`src/rtl/div_const_pkg.sv`:
```
// Shared constants, types and FSM encoding for the 60/47 digit-serial divider family.
package div_const_pkg;

  localparam int unsigned DIVIDEND_W = 60;
  localparam int unsigned DIGIT_W    = 6;
  localparam int unsigned DIVISOR    = 47;
  localparam int unsigned NDIG       = DIVIDEND_W / DIGIT_W;
  localparam int unsigned CNT_W      = $clog2(NDIG);

  localparam logic [CNT_W-1:0] LAST_CNT = CNT_W'(NDIG - 1);

  typedef logic [DIGIT_W-1:0]   digit_t;
  typedef logic [DIGIT_W-1:0]   rem_t;
  typedef logic [2*DIGIT_W-1:0] step_in_t;

  typedef enum logic [1:0] {IDLE, BUSY, DONE} state_t;

endpackage

```
`src/rtl/div47_step.sv`:
```
// One radix-64 division step: {r, d} / 47 -> quotient digit and next remainder.
module div47_step
  import div_const_pkg::*;
(
  input  step_in_t i_step,
  output digit_t   o_qd,
  output rem_t     o_rem
);

  localparam step_in_t DivExt = step_in_t'(DIVISOR);

  step_in_t w_acc;

  // Compare-subtract chain; r < 47 on entry guarantees the quotient fits in DIGIT_W bits.
  always_comb begin
    w_acc = i_step;
    o_qd  = '0;
    for (int i = DIGIT_W - 1; i >= 0; i--) begin
      if (w_acc >= (DivExt << i)) begin
        w_acc   = w_acc - (DivExt << i);
        o_qd[i] = 1'b1;
      end
    end
  end

  assign o_rem = w_acc[DIGIT_W-1:0];

endmodule

```
`src/rtl/div47_digit_serial.sv`:
```
// Digit-serial 60-bit / 47 divider, MSB digit first, valid/ready on both sides.
// Define DIV_REM_OUT_EN to expose the final remainder on out_r.
module div47_digit_serial
  import div_const_pkg::*;
(
  input  logic                  clk,
  input  logic                  rst,
  input  logic                  in_valid,
  output logic                  in_ready,
  input  logic [DIVIDEND_W-1:0] in_x,
  output logic                  out_valid,
  input  logic                  out_ready,
  output logic [DIVIDEND_W-1:0] out_q
`ifdef DIV_REM_OUT_EN
  ,
  output logic [DIGIT_W-1:0]    out_r
`endif
);

  state_t                r_state;
  state_t                w_state_next;
  logic [DIVIDEND_W-1:0] r_shift;
  logic [DIVIDEND_W-1:0] r_quo;
  rem_t                  r_rem;
  logic [CNT_W-1:0]      r_cnt;
  logic                  r_out_valid;
  logic [DIVIDEND_W-1:0] r_out_q;
`ifdef DIV_REM_OUT_EN
  rem_t                  r_out_r;
`endif

  digit_t w_qd;
  rem_t   w_rem_next;
  logic   w_last;

  div47_step u_step (
    .i_step ({r_rem, r_shift[DIVIDEND_W-1 -: DIGIT_W]}),
    .o_qd   (w_qd),
    .o_rem  (w_rem_next)
  );

  always_ff @(posedge clk) begin
    if (rst) begin
      r_state <= IDLE;
    end else begin
      r_state <= w_state_next;
    end
  end

  always_comb begin
    w_state_next = r_state;
    w_last       = (r_cnt == LAST_CNT);
    unique case (r_state)
      IDLE:    if (in_valid) w_state_next = BUSY;
      BUSY:    if (w_last) w_state_next = DONE;
      DONE:    if (out_ready) w_state_next = IDLE;
      default: w_state_next = IDLE;
    endcase
  end

  always_ff @(posedge clk) begin
    if (rst) begin
      r_shift     <= '0;
      r_quo       <= '0;
      r_rem       <= '0;
      r_cnt       <= '0;
      r_out_valid <= 1'b0;
      r_out_q     <= '0;
`ifdef DIV_REM_OUT_EN
      r_out_r     <= '0;
`endif
    end else begin
      unique case (r_state)
        IDLE: begin
          if (in_valid) begin
            r_shift <= in_x;
            r_rem   <= '0;
            r_cnt   <= '0;
          end
        end
        BUSY: begin
          r_shift <= r_shift << DIGIT_W;
          r_quo   <= {r_quo[DIVIDEND_W-DIGIT_W-1:0], w_qd};
          r_rem   <= w_rem_next;
          r_cnt   <= r_cnt + 1'b1;
          // Outputs only update on the final digit so they hold while out_valid is low.
          if (w_last) begin
            r_out_valid <= 1'b1;
            r_out_q     <= {r_quo[DIVIDEND_W-DIGIT_W-1:0], w_qd};
`ifdef DIV_REM_OUT_EN
            r_out_r     <= w_rem_next;
`endif
          end
        end
        DONE: begin
          if (out_ready) r_out_valid <= 1'b0;
        end
        default: ;
      endcase
    end
  end

  assign in_ready  = (r_state == IDLE);
  assign out_valid = r_out_valid;
  assign out_q     = r_out_q;
`ifdef DIV_REM_OUT_EN
  assign out_r     = r_out_r;
`endif

endmodule

```
`config.mk`:
```
export PLATFORM = ihp-sg13g2
export DESIGN_NAME = div47_digit_serial
export DESIGN_NICKNAME = d
export VERILOG_FILES = /design/src/rtl/div_const_pkg.sv /design/src/rtl/div47_step.sv /design/src/rtl/div47_digit_serial.sv
export SDC_FILE = /design/constraint.sdc
export NUM_CORES = 1
export LEC_CHECK = 0
export ABC_AREA = 1
export BUFFER_PORTS_ARGS = -buffer_cell sg13g2_buf_2
export CELL_PAD_IN_SITES_DETAIL_PLACEMENT = 1
export CELL_PAD_IN_SITES_GLOBAL_PLACEMENT = 1
export CORE_MARGIN = 30
export CORE_UTILIZATION = 44
export CTS_CLUSTER_DIAMETER = 30
export DETAILED_ROUTE_END_ITERATION = 10
export PLACE_DENSITY = 0.86
export SYNTH_ARGS = -nofsm -noshare
export SYNTH_HDL_FRONTEND = slang
export SYNTH_SLANG_ARGS = --single-unit
```
`constraint.sdc`:
```
create_clock -name clk -period 3.6 [get_ports clk]
set_input_delay 0 -clock clk [delete_from_list [all_inputs] [get_ports clk]]
set_output_delay 0 -clock clk [all_outputs]
set_load 0.1 [all_outputs]
```
; ---- Word-level counts from Yosys, hierarchy flattened
; Cells that the tools add are included.
[classes]
n_shift = 0
reduce_logical = 7
n_eq_ne = 6
div_mod_pow = 0
add_sub_neg = 7
n_bitwise = 0
n_mux = 25
n_mul = 0
order_cmp = 6
[ops]
columns = op, n
row1 = case mux 60 bit (2 select lines), 1
row2 = 2-to-1 mux 12 bit, 5
row3 = 2-to-1 mux 60 bit, 1
row4 = ">= comparator 12 x 10 -> 1 bit, second input constant", 1
row5 = ">= comparator 12 x 11 -> 1 bit, second input constant", 1
row6 = ">= comparator 12 x 6 -> 1 bit, second input constant", 1
row7 = ">= comparator 12 x 7 -> 1 bit, second input constant", 1
row8 = ">= comparator 12 x 8 -> 1 bit, second input constant", 1
row9 = ">= comparator 12 x 9 -> 1 bit, second input constant", 1
row10 = 2-to-1 mux 6 bit, 2
row11 = case mux 6 bit (2 select lines), 1
row12 = "subtractor 12 x 10 -> 12 bit, second input constant", 1
row13 = "subtractor 12 x 11 -> 12 bit, second input constant", 1
row14 = "subtractor 12 x 7 -> 12 bit, second input constant", 1
row15 = "subtractor 12 x 8 -> 12 bit, second input constant", 1
row16 = "subtractor 12 x 9 -> 12 bit, second input constant", 1
row17 = 2-to-1 mux 1 bit, 8
row18 = case mux 4 bit (2 select lines), 1
row19 = 2-to-1 mux 2 bit, 3
row20 = "inequality test 2 bit, second input constant", 3
row21 = case mux 2 bit (3 select lines), 1
row22 = AND reduction 3 bit, 2
row23 = "subtractor 6 bit, second input constant", 1
row24 = "adder 4 x 1 -> 4 bit, second input constant", 1
row25 = 8 further kinds, 10
[totals]
latchBits = 0
regBits = 187
word_cells = 58
input_bits = 64
romBits = 0
memories = 0
ramBits = 0

; ---- Logic depth before layout (Yosys ltp)
; Gate-level depths: netlist (run 1).
[depth]
ltp_word = 13
ltp_mapped = 46

; ---- Modules after synthesis
; From an unflattened synthesis (run 1), not the netlist that was laid out.
[unflattened]
hier_cells = 1224
hier_area_um2 = 17545.0
[modules_own_cells]
columns = mod, area_per_inst_um2, seq_area_each_um2, cells_per_inst, instances
row1 = div47_digit_serial, 16147.9, 9160.9, 1066, 1
row2 = div47_step, 1397.1, 0.0, 158, 1

; ---- Least setup slack after synthesis (run 1)
; Ideal clock, no wire load.
[synth_path]
path_kind = register to register
start = register r_shift[59]
end = register r_rem[1]
n_path_buf = 1
setup_ps = 125
required_time_ps = 3475
t_arrival_ps = 2890
path_stages_with_launch = 43
setup_slack_ps = 585
cell_sequence = dfrbpq_1 > buf_8 > nand2_1 > inv_1 > nand2_2 > nand2_2 > nand2_2 > nand2_2 > nand2_2 > nand2_2 > nand3_1 > nand2_2 > nand2_2 > nand2_2 > nand2_2 > nand2_2 > nand3_1 > nand2_2 > [7 not listed] > nand2_2 > nand2_2 > nand2_1 > xnor2_1 > nand2_2 > nand2_2 > nand2_2 > nand2_2 > nand2_2 > nor2b_2 > nand2_2 > nand2_2 > nand2_2 > nand2_2 > nand2_2 > nand2_1 > nand2_2 > a21oi_2
[synth_via]
elab_chain_len = 13
elab_cells_between_ends = 19
cone_classes = add/sub (6) / order compare (6) / mux (7)
[synth_lines]
columns = item, line_no
row1 = "start, declared", div47_digit_serial.sv:22  ; logic [DIVIDEND_W-1:0] r_shift;
row2 = "start signal, assigned", div47_digit_serial.sv:76  ; r_shift <= in_x;
row3 = "start signal, assigned", div47_digit_serial.sv:82  ; r_shift <= r_shift << DIGIT_W;
row4 = subtractor 12 x 11 -> 12 bit or >= comparator 12 x 11 -> 1 bit (tied branches), "div47_step.sv:20, div47_step.sv:19"
row5 = 2-to-1 mux 12 bit (*), div47_step.sv:19  ; if (w_acc >= (DivExt << i)) begin
row6 = subtractor 12 x 10 -> 12 bit or >= comparator 12 x 10 -> 1 bit (tied branches), "div47_step.sv:20, div47_step.sv:19"
row7 = 2-to-1 mux 12 bit (*), div47_step.sv:19
row8 = subtractor 12 x 9 -> 12 bit or >= comparator 12 x 9 -> 1 bit (tied branches), "div47_step.sv:20, div47_step.sv:19"
row9 = 2-to-1 mux 12 bit (*), div47_step.sv:19
row10 = subtractor 12 x 8 -> 12 bit or >= comparator 12 x 8 -> 1 bit (tied branches), "div47_step.sv:20, div47_step.sv:19"
row11 = 2-to-1 mux 12 bit (*), div47_step.sv:19
row12 = subtractor 12 x 7 -> 12 bit or >= comparator 12 x 7 -> 1 bit (tied branches), "div47_step.sv:20, div47_step.sv:19"
row13 = 2-to-1 mux 12 bit (*), div47_step.sv:19
row14 = >= comparator 12 x 6 -> 1 bit or subtractor 6 bit (tied branches), "div47_step.sv:19, div47_step.sv:20"
row15 = 2-to-1 mux 6 bit (*), div47_step.sv:19
row16 = case mux 6 bit (2 select lines) (*), div47_digit_serial.sv:73  ; unique case (r_state)
row17 = "end signal, assigned", div47_digit_serial.sv:84  ; r_rem <= w_rem_next;
row18 = "end, declared", div47_digit_serial.sv:24  ; rem_t r_rem;
; Mark *: on every way between the ends. The rest lies on a longest branch, timed or not.
; A chain may end at the register's enable or synchronous reset.

; ---- Worst setup path after layout (run 1)
; Ends and elaborated chain as after synthesis.

==> results.yml, run 1 <==
sta:
  slew_headroom_pct: 83.7
  whs_ps: 52.4
  clock_skew_ps: 22.8
  fmax_mhz: 264
  setup_tns_ps: -810
  setup_viol: 7
  hold_viol_final: 0
  fin_ws_ps: -182
  rsz0062_at_grt: "yes"
  worst_pin_slew_ps: 409
  report.final.slew_viol_count: 0
  fin_crit_sh_pct: 105
  drv_fanout: 1
  min_period_ps: 3780
routing:
  wl_um: 43300
  vias: 8864
  routed_via_density: 5.68
  drt_iter0_drc: 584
  wl_per_cell_um: 27.8
  drt_pass1_iterations: 4
  drc_errors: 0
  ant_nets: 0
floorplanning:
  row_count: 50
  io_pins: 126
  dieHeight_um: 253
  tap_cells: 0
  die_x_um: 253
  dieArea_um2: 63800
  core_um2: 36300
  start_util_pct: 45.0
clock_tree:
  htree_levels: 5
  clkLatencyLatePin_ps: 390
  cts-buffers-inserted: 49
  cts.path.max_buffers: 3
  cts_tree: "done"
  cts.clk_slew.worst_paths_ps: 30
  cts_root_buf: "buf_8"
  cts.sinks: 187
place:
  place_area_um2: 19000
  post-dp-hpwl_um: 27900
  portBuffers: 125
  place.gp.congestion: 0.527
global_routing:
  antenna_found_initial: 0
  grtUsageTotal_pct: 8.33
  grt_pass1_wl_um: 62800
  grt_start_max_net_pins: 17
  grt_pass1_vias: 8821
  grt-ovfl-total: 0
critical_path:
  critPathArrivalTime_ps: 4040
  end_kind: "register"
  rr_worst_depth: 43
  slowest_delay_ps: 200
  cp_max_fo: 8
  worst-path-stages: 43
  cpMostUsedCell: "nand2_2"
  cp_num_buf_inv: 2
  startpoint_type: "register"
  cp_data_required_time_ps: 3860
  critPathKind: "reg -> reg"
  path_delay_family: "simple AND/OR/NAND/NOR gates"
  crit_slowest_cell: "dfrbpq_2"
logic_synthesis:
  yosysTopAreaCell: "dfrbpq_1"
  yosys_warnings: 1
  syn-cell-area_um2: 16300
  ys_ff_latch: 187
  netlist_instances: 1034
  yosysSeqAreaShare_pct: 56.1
  yosys-top-cells-area: "dfrbpq_1 56%, a21oi_1 13%, o21ai_1 9.5%"
  syn-mean-instance-area_um2: 15.8
  yosysTopAreaCellShare_pct: 56.1
  synth_cell_type_count: 29
outcome:
  violations: "max-fanout violations, negative setup slack"
  status: "complete, but fails checks"
finish:
  mostFrequentLayoutCells: "237 x a21oi_1, 187 x tiehi, 183 x dfrbpq_1"
  diodes: 0
  drive_above_1_share_pct: 15.1
  syn_to_final_growth_pct: 35.5
  design_area_um2: 22100
  fin_nets: 1621
  final_common_cell: "a21oi_1"
power:
  clkPwrFrac_pct: 31.4
  p_int_uw: 4790
  ir_drop_mv: 4.53
  net-switching-power_uw: 1580
  p_sw_share_pct: 24.7
  p_leak_uw: 0.856
  p_per_area_nw_per_um2: 288
  seqPwrFrac_pct: 48.6
  pwr-share-comb_pct: 20.0
run:
  cap_violations: 0
min_path:
  worstHoldPathCells: 5
  hold_class: "in -> reg"
path summary, 6_finish.rpt:
| path | endpoint | slack [ps] | from |
|---|---|---|---|
| worst min-delay path | r_cnt[0]$_SDFFE_PP0P_ | 50 | in_valid |
| worst max-delay path | r_rem[1]$_SDFFE_PP0P_ | -180 | r_shift[59]$_SDFFE_PP0P_ |
| worst max register to register | r_rem[1]$_SDFFE_PP0P_ | -180 | r_shift[59]$_SDFFE_PP0P_ |
| worst min register to register | out_q[39]$_SDFFE_PP0P_ | 290 | out_q[39]$_SDFFE_PP0P_ |
Yosys cell counts (all sizes together):
cell type	instances
a21o	4
a21oi	242
a221oi	1
a22oi	8
and2	2
and3	1
buf	72
dfrbpq	187
inv	137
nand2	85
nand2b	4
nand3	21
nand3b	1
nand4	3
nor2	26
nor2b	59
nor3	1
nor4	1
o21ai	171
tiehi	1
xnor2	6
xor2	1
stage by stage:
| step | instances | total power [uW] | util (%) | setup WS [ps] |
|---|---|---|---|---|
| final | 1560 | 6370 | 61.0 | -182 |
| after global routing | 1560 | 6610 | 61.0 | -463 |
| after CTS | 1497 | 6120 | 59.6 | 26.6 |
| after detailed placement | 1375 | 4080 | 52.3 | 34.3 |
| after global placement | 1375 | 4030 | 52.3 | 321 |
| after floorplan | 1220 | 3830 | - | 585 |
worst reg2reg max path: cells and delay by family, from the launching register on:
| family | cells | stage delay [ps] |
|---|---|---|
| AND/OR/NAND/NOR | 39 | 3080 |
| AO/OA/AOI/OAI | 2 | 210 |
| flip-flops | 1 | 200 |
| buffers and inverters | 2 | 170 |
layer usage:
layer   GRT usage [%]  up-vias  routed length, um
Metal4          0.366        0               1810
Metal5              0        -                  0
Metal2           23.1     4198              25600
Metal3           11.2      213              15900
Metal1              -     4453                  -
state kept, by name (all words and copies together) (netlist names):
name,flops
out_q,60
out_valid,1
r_cnt,4
r_quo,54
r_rem,6
r_shift,60
r_state,2
timing repair:
item	4_1_cts	5_1_grt
gates resized for setup	0	11
cloned	0	0
setup endpoints to repair	4	8
setup buffers	1	63
hold endpoints to repair	67	0
hold buffers	67	0
pin swaps	1	21
layout make-up:
cell class | count | area [um2]
Clock buffer | 49 | 1500
Timing Repair Buffer | 358 | 3430
Inverter | 137 | 753
Clock inverter | 5 | 27.2
Fill cell | 2447 | 14200
Tie cell | 187 | 1360
Multi-Input combinational cell | 637 | 5880
Sequential cell | 187 | 9170
logic make-up (layout without fill, tap and decap cells):
family	count (synthesis)	count (layout)	synth area share (%)
buf+inv	209	549	8.01
simple gates	204	204	11.2
xor+xnor	7	7	0.622
flops	187	187	56.1
other cells	1	187	0.0445
compound gates	426	426	24.0
power groups by stage:
stage / sequential [uW] / combinational (uW) / clock, uW
2_1_floorplan: 3080 / 752 / 0
3_5_place_dp: 3110 / 969 / 0
5_1_grt: 3110 / 1390 / 2110
3_3_place_gp: 3110 / 922 / 0
6_report: 3090 / 1280 / 2000
4_1_cts: 3090 / 1030 / 2000
(Power assumes the default switching activity.)
==> run 2: changes to the inputs <==
--- a/config.mk
+++ b/config.mk
@@ -9,7 +9,6 @@
 export BUFFER_PORTS_ARGS = -buffer_cell sg13g2_buf_2
 export CELL_PAD_IN_SITES_DETAIL_PLACEMENT = 1
 export CELL_PAD_IN_SITES_GLOBAL_PLACEMENT = 1
-export CORE_MARGIN = 30
 export CORE_UTILIZATION = 44
 export CTS_CLUSTER_DIAMETER = 30
 export DETAILED_ROUTE_END_ITERATION = 10
==> constraint.sdc (replaced) <==
create_clock -name clk -period 3.52 [get_ports clk]
set_input_delay 0 -clock clk [delete_from_list [all_inputs] [get_ports clk]]
set_output_delay 0 -clock clk [all_outputs]
set_load 0.1 [all_outputs]
==> results.yml, run 2 (synthesized netlist as in run 1, its figures left out) <==
finish:
  fin_util_pct: 60.8
  syn_to_final_growth_pct: 35.1
  fin_nets: 1611
  final_common_cell: "a21oi_1"
  mostFrequentLayoutCells: "236 x a21oi_1, 187 x tiehi, 183 x dfrbpq_1"
  n_fill_cell: 2463
  diodes: 0
  drive_above_1_share_pct: 15.7
  design_area_um2: 22100
routing:
  wl_per_cell_um: 27.0
  ant_nets: 0
  dr_wl_metal3_um: 15400
  wl_um: 41800
  vias: 8911
  wl_metal2_um: 23700
  drt_iter0_drc: 668
  drc_errors: 0
  drt_pass1_iterations: 4
  wl_metal4_um: 2690
  routed_via_density: 5.75
floorplanning:
  start_util_pct: 45.0
  tap_cells: 0
  core_um2: 36300
  die_x_um: 228
  io_pins: 126
  row_count: 50
  dieHeight_um: 228
  dieArea_um2: 51800
critical_path:
  end_kind: "register"
  critPathKind: "reg -> reg"
  cp_data_required_time_ps: 3770
  startpoint_type: "register"
  startpoint: "r_rem[0]$_SDFFE_PP0P_"
  timing.rr.start: "r_rem[0]$_SDFFE_PP0P_"
  slowest_delay_ps: 200
  cp_max_fo: 7
  crit_slowest_cell: "dfrbpq_2"
  critPathArrivalTime_ps: 4000
  cpMostUsedCell: "nand2_2"
place:
  post-dp-hpwl_um: 26200
  place.gp.congestion: 0.533
  portBuffers: 125
  place_area_um2: 19000
sta:
  setup_viol: 8
  report.final.slew_viol_count: 0
  worst_pin_slew_ps: 418
  drv_fanout: 1
  clock_skew_ps: 10.8
  fin_crit_sh_pct: 106
  whs_ps: 35.3
  fin_ws_ps: -227
  rsz0062_at_grt: "yes"
  min_period_ps: 3750
  fmax_mhz: 267
  hold_viol_final: 0
  slew_headroom_pct: 83.3
clock_tree:
  cts_tree: "done"
  cts-buffers-inserted: 49
  cts.path.max_buffers: 3
  clkLatencyLatePin_ps: 380
  cts.sinks: 187
  htree_levels: 5
  cts_root_buf: "buf_8"
  cts.clk_slew.worst_paths_ps: 40
global_routing:
  grt-ovfl-total: 0
  antenna_found_initial: 0
  grt_pass1_wl_um: 61600
  grt_pass1_vias: 8877
  grtUsageTotal_pct: 10.2
  grt_start_max_net_pins: 17
run:
  cap_violations: 0
power:
  p_leak_uw: 0.860
  p_per_area_nw_per_um2: 298
  p_total_uw: 6570
  ir_drop_mv: 4.06
outcome:
  violations: "max-fanout violations, negative setup slack"
  status: "complete, but fails checks"
min_path:
  min_from: "in_valid"
  hold_class: "in -> reg"
==> run 2: cell types whose count changed in the layout (fill, tap and decap cells not counted), sizes merged <==
| cell | delta |
|---|---|
| buf | -8 |
| dlygate4sd3 | -2 |
==> run 2: critical path: cells and delay by family (launching register included) <==
kind | cells | cell delay (ps)
buf+inv | 8 | 630
simple gates | 32 | 2510
compound gates | 3 | 260
flops | 1 | 200
==> run 2: routing by layer <==
| metal | part of all wire, % | track usage (%) |
|---|---|---|
| Metal2 | 57 | 27.9 |
| Metal3 | 37 | 13.8 |
| Metal4 | 6.4 | 0.785 |
| Metal5 | 0 | 0 |
==> run 2: timing repair <==
action,CTS,global route
setup buffers,3,54
pin swaps,2,15
hold buffers,65,0
setup endpoints to repair,7,8
hold endpoints to repair,62,0
resized for setup,1,17
==> run 2: metrics by stage <==
stage	setup WS (ps)	cells	TNS, ps
after global routing	-492	1550	-3160
final	-227	1550	-1080
after detailed placement	-34.4	1374	-129
after CTS	1.65	1496	0
after global placement	253	1374	0
after floorplan	505	1220	0
==> run 2: worst paths after layout <==
path | endpoint | slack [ps] | cells after the start
setup / recovery | r_rem[3]$_SDFFE_PP0P_ | -230 | 43
hold / removal | r_cnt[0]$_SDFFE_PP0P_ | 40 | 5
setup reg to reg | r_rem[3]$_SDFFE_PP0P_ | -230 | 43
hold reg to reg | out_q[44]$_SDFFE_PP0P_ | 280 | 2
==> run 2: report_power, final <==
group | internal (uW) | switching, uW | total, uW
Sequential | 3080 | 83.9 | 3160
Clock | 1350 | 705 | 2060
Combinational | 482 | 864 | 1350
==> run 2: cell type report <==
| class | instances | area, um2 | area share, % |
|---|---|---|---|
| clock buffer | 49 | 1500 | 6.82 |
| clock inverter | 5 | 27.2 | 0.123 |
| inverter | 137 | 757 | 3.43 |
| multi-input combinational | 637 | 5900 | 26.7 |
| sequential | 187 | 9170 | 41.6 |
| tie | 187 | 1360 | 6.15 |
| timing repair buffer | 348 | 3340 | 15.2 |
==> run 3: changes to the inputs <==
--- a/config.mk
+++ b/config.mk
@@ -5,7 +5,6 @@
 export SDC_FILE = /design/constraint.sdc
 export NUM_CORES = 1
 export LEC_CHECK = 0
-export ABC_AREA = 1
 export BUFFER_PORTS_ARGS = -buffer_cell sg13g2_buf_2
 export CELL_PAD_IN_SITES_DETAIL_PLACEMENT = 1
 export CELL_PAD_IN_SITES_GLOBAL_PLACEMENT = 1
==> results.yml, run 3 <==
global_routing:
  antenna_found_initial: 0
  grt_pass1_wl_um: 76500
  grt_pass1_vias: 10652
  grtUsageTotal_pct: 11.3
  grt-ovfl-total: 0
  grt_start_max_net_pins: 17
sta:
  whs_ps: 81.8
  min_period_ps: 3190
  fmax_mhz: 313
  fin_crit_sh_pct: 90.6
  rsz0062_at_grt: "no"
  slew_headroom_pct: 81.7
  fin_ws_ps: 330
  setup_tns_ps: 0
  hold_viol_final: 0
  drv_fanout: 1
  worst_pin_slew_ps: 459
  clock_skew_ps: 15.8
  report.final.slew_viol_count: 0
  setup_viol: 0
clock_tree:
  cts_tree: "done"
  htree_levels: 5
  cts_resized: 0
  clkLatencyLatePin_ps: 380
  cts.path.max_buffers: 3
  cts.clk_slew.worst_paths_ps: 30
  cts-buffers-inserted: 49
  cts_root_buf: "buf_8"
  cts.sinks: 187
routing:
  ant_nets: 0
  drt_iter0_drc: 731
  vias: 10427
  routed_via_density: 6.06
  wl_metal2_um: 27900
  wl_per_cell_um: 28.6
  dr_wl_metal3_um: 18900
  wl_metal4_um: 2420
  wl_um: 49300
  drc_errors: 0
  drt_pass1_iterations: 4
finish:
  final_common_cell: "nand2_1"
  regArea_um2: 9160
  drive_above_1_share_pct: 11.1
  design_area_um2: 23500
  n_fill_cell: 2833
  fin_util_pct: 57.6
  multi_input_area_um2: 8160
  diodes: 0
  mostFrequentLayoutCells: "346 x nand2_1, 250 x a21oi_1, 187 x dfrbpq_1, 187 x tiehi, 146 x buf_1"
  fin_nets: 1782
  syn_to_final_growth_pct: 27.7
floorplanning:
  io_pins: 126
  row_count: 53
  start_util_pct: 45.1
  core_um2: 40900
  die_x_um: 240
  dieArea_um2: 57400
  tap_cells: 0
  dieHeight_um: 240
min_path:
  min_to: "r_shift[0]$_SDFFE_PP0P_"
  worstHoldPathCells: 6
  hold_class: "in -> reg"
  min_from: "in_valid"
run:
  cap_violations: 0
power:
  p_per_area_nw_per_um2: 279
  ir_drop_mv: 10.4
  p_leak_uw: 1.03
critical_path:
  cpMostUsedCell: "o21ai_1"
  cp_max_fo: 7
  critPathKind: "reg -> reg"
  cp_num_buf_inv: 1
  cp_cell_sequence: "buf_1 > a21oi_2 > and2_1 > o21ai_1 > a221oi_1 > or3_1 > a21oi_1 > nor4_1 > o21ai_1 > a221oi_1 > o21ai_1 > xnor2_1 > o21ai_1 > nor2b_2 > a21oi_2"
  cp_data_required_time_ps: 3770
  path_delay_family: "compound AO/OA/AOI/OAI gates"
  crit_slowest_cell: "a221oi_1"
  critPathArrivalTime_ps: 3440
  end_kind: "register"
  slowest_delay_ps: 410
  rrSetupSlack_ps: 330
  regToRegEndpoint: "r_quo[0]$_SDFFE_PP0P_"
  startpoint_type: "register"
  rr_worst_depth: 15
  timing.rr.start: "r_rem[5]$_SDFFE_PP0P_"
place:
  place.gp.congestion: 0.532
  place_area_um2: 20900
  post-place-ws_ps: 226
  portBuffers: 125
  post-dp-hpwl_um: 32300
outcome:
  status: "complete, but fails checks"
  violations: "max-fanout violations"
logic_synthesis:
  syn-mean-instance-area_um2: 14.6
  synth_flop_cell: "dfrbpq_1"
  syn-cell-area_um2: 18400
  netlist_instances: 1260
  yosysTopAreaCell: "dfrbpq_1"
  yosys-top-cells-area: "dfrbpq_1 50%, nand2_1 14%, a21oi_1 12%"
  yosys_warnings: 1
  yosysTopAreaCellShare_pct: 49.7
  synth_cell_type_count: 38
  yosysSeqAreaShare_pct: 49.7
  yosys-top-cells-count: "346 x nand2_1, 250 x a21oi_1, 187 x dfrbpq_1"
  synth_most_common_cell: "nand2_1"
  ys_ff_latch: 187
==> run 3: worst reg2reg max path, stage delays in order, from the launching register on <==
cell,delay (ps)
dfrbpq_1,230
buf_1,160
a21oi_2,130
and2_1,190
o21ai_1,100
a221oi_1,410
or3_1,230
a21oi_1,120
nor4_1,310
o21ai_1,200
a221oi_1,150
o21ai_1,170
xnor2_1,140
o21ai_1,250
nor2b_2,210
a21oi_2,70
==> run 3: cell type report <==
cell class                      count  area share (%)
Clock inverter                      5           0.116
Inverter                           16           0.378
Sequential cell                   187            38.9
Multi-Input combinational cell    942            34.7
Tie cell                          187            5.77
Clock buffer                       49            6.39
Timing Repair Buffer              335            13.7
==> run 3: power by group <==
| part | total [uW] | internal (uW) | switching [uW] |
|---|---|---|---|
| Sequential | 3040 | 2990 | 53.8 |
| Clock | 2070 | 1350 | 715 |
| Combinational | 1450 | 514 | 932 |
==> run 3: kinds of logic (layout without fill, tap and decap cells) <==
kind of cell | after synthesis | after routing | synth area share (%)
compound gates | 348 | 348 | 18.1
xor+xnor | 8 | 8 | 0.630
buf+inv | 130 | 405 | 5.98
flops | 187 | 187 | 49.7
mux | 6 | 6 | 0.610
other cells | 1 | 187 | 0.0394
simple gates | 580 | 580 | 24.9
==> run 3: worst max path at each step <==
stage,startpoint,to,depth (start not counted)
final,r_rem[5]$_SDFFE_PP0P_,r_quo[0]$_SDFFE_PP0P_,15
after CTS,r_rem[5]$_SDFFE_PP0P_,r_quo[0]$_SDFFE_PP0P_,15
after detailed placement,r_rem[5]$_SDFFE_PP0P_,r_quo[0]$_SDFFE_PP0P_,15
after floorplan,r_shift[59]$_SDFFE_PP0P_,r_rem[5]$_SDFFE_PP0P_,21
after global routing,r_shift[59]$_SDFFE_PP0P_,out_q[0]$_SDFFE_PP0P_,19
after global placement,r_rem[5]$_SDFFE_PP0P_,r_quo[0]$_SDFFE_PP0P_,15
==> run 3: metrics by stage <==
| stage | instances | total power [uW] |
|---|---|---|
| 6_report | 1721 | 6560 |
| 3_3_place_gp | 1591 | 4260 |
| 4_1_cts | 1707 | 6410 |
| 3_5_place_dp | 1591 | 4310 |
| 5_1_grt | 1721 | 6790 |
| 2_1_floorplan | 1446 | 4100 |
==> run 3: routing by layer <==
layer	vias to the layer above	track usage (%)	part of all wire [%]
Metal4	6	0.494	4.9
Metal5	-	0	0.083
Metal3	357	15.1	38
Metal1	5118	-	-
Metal2	4946	31.6	57
==> run 3: timing repair <==
item | CTS | global route
endpoints found under the hold margin | 74 | 0
hold buffers | 62 | 0
setup endpoints to repair | 0 | 8
setup buffers | 0 | 14
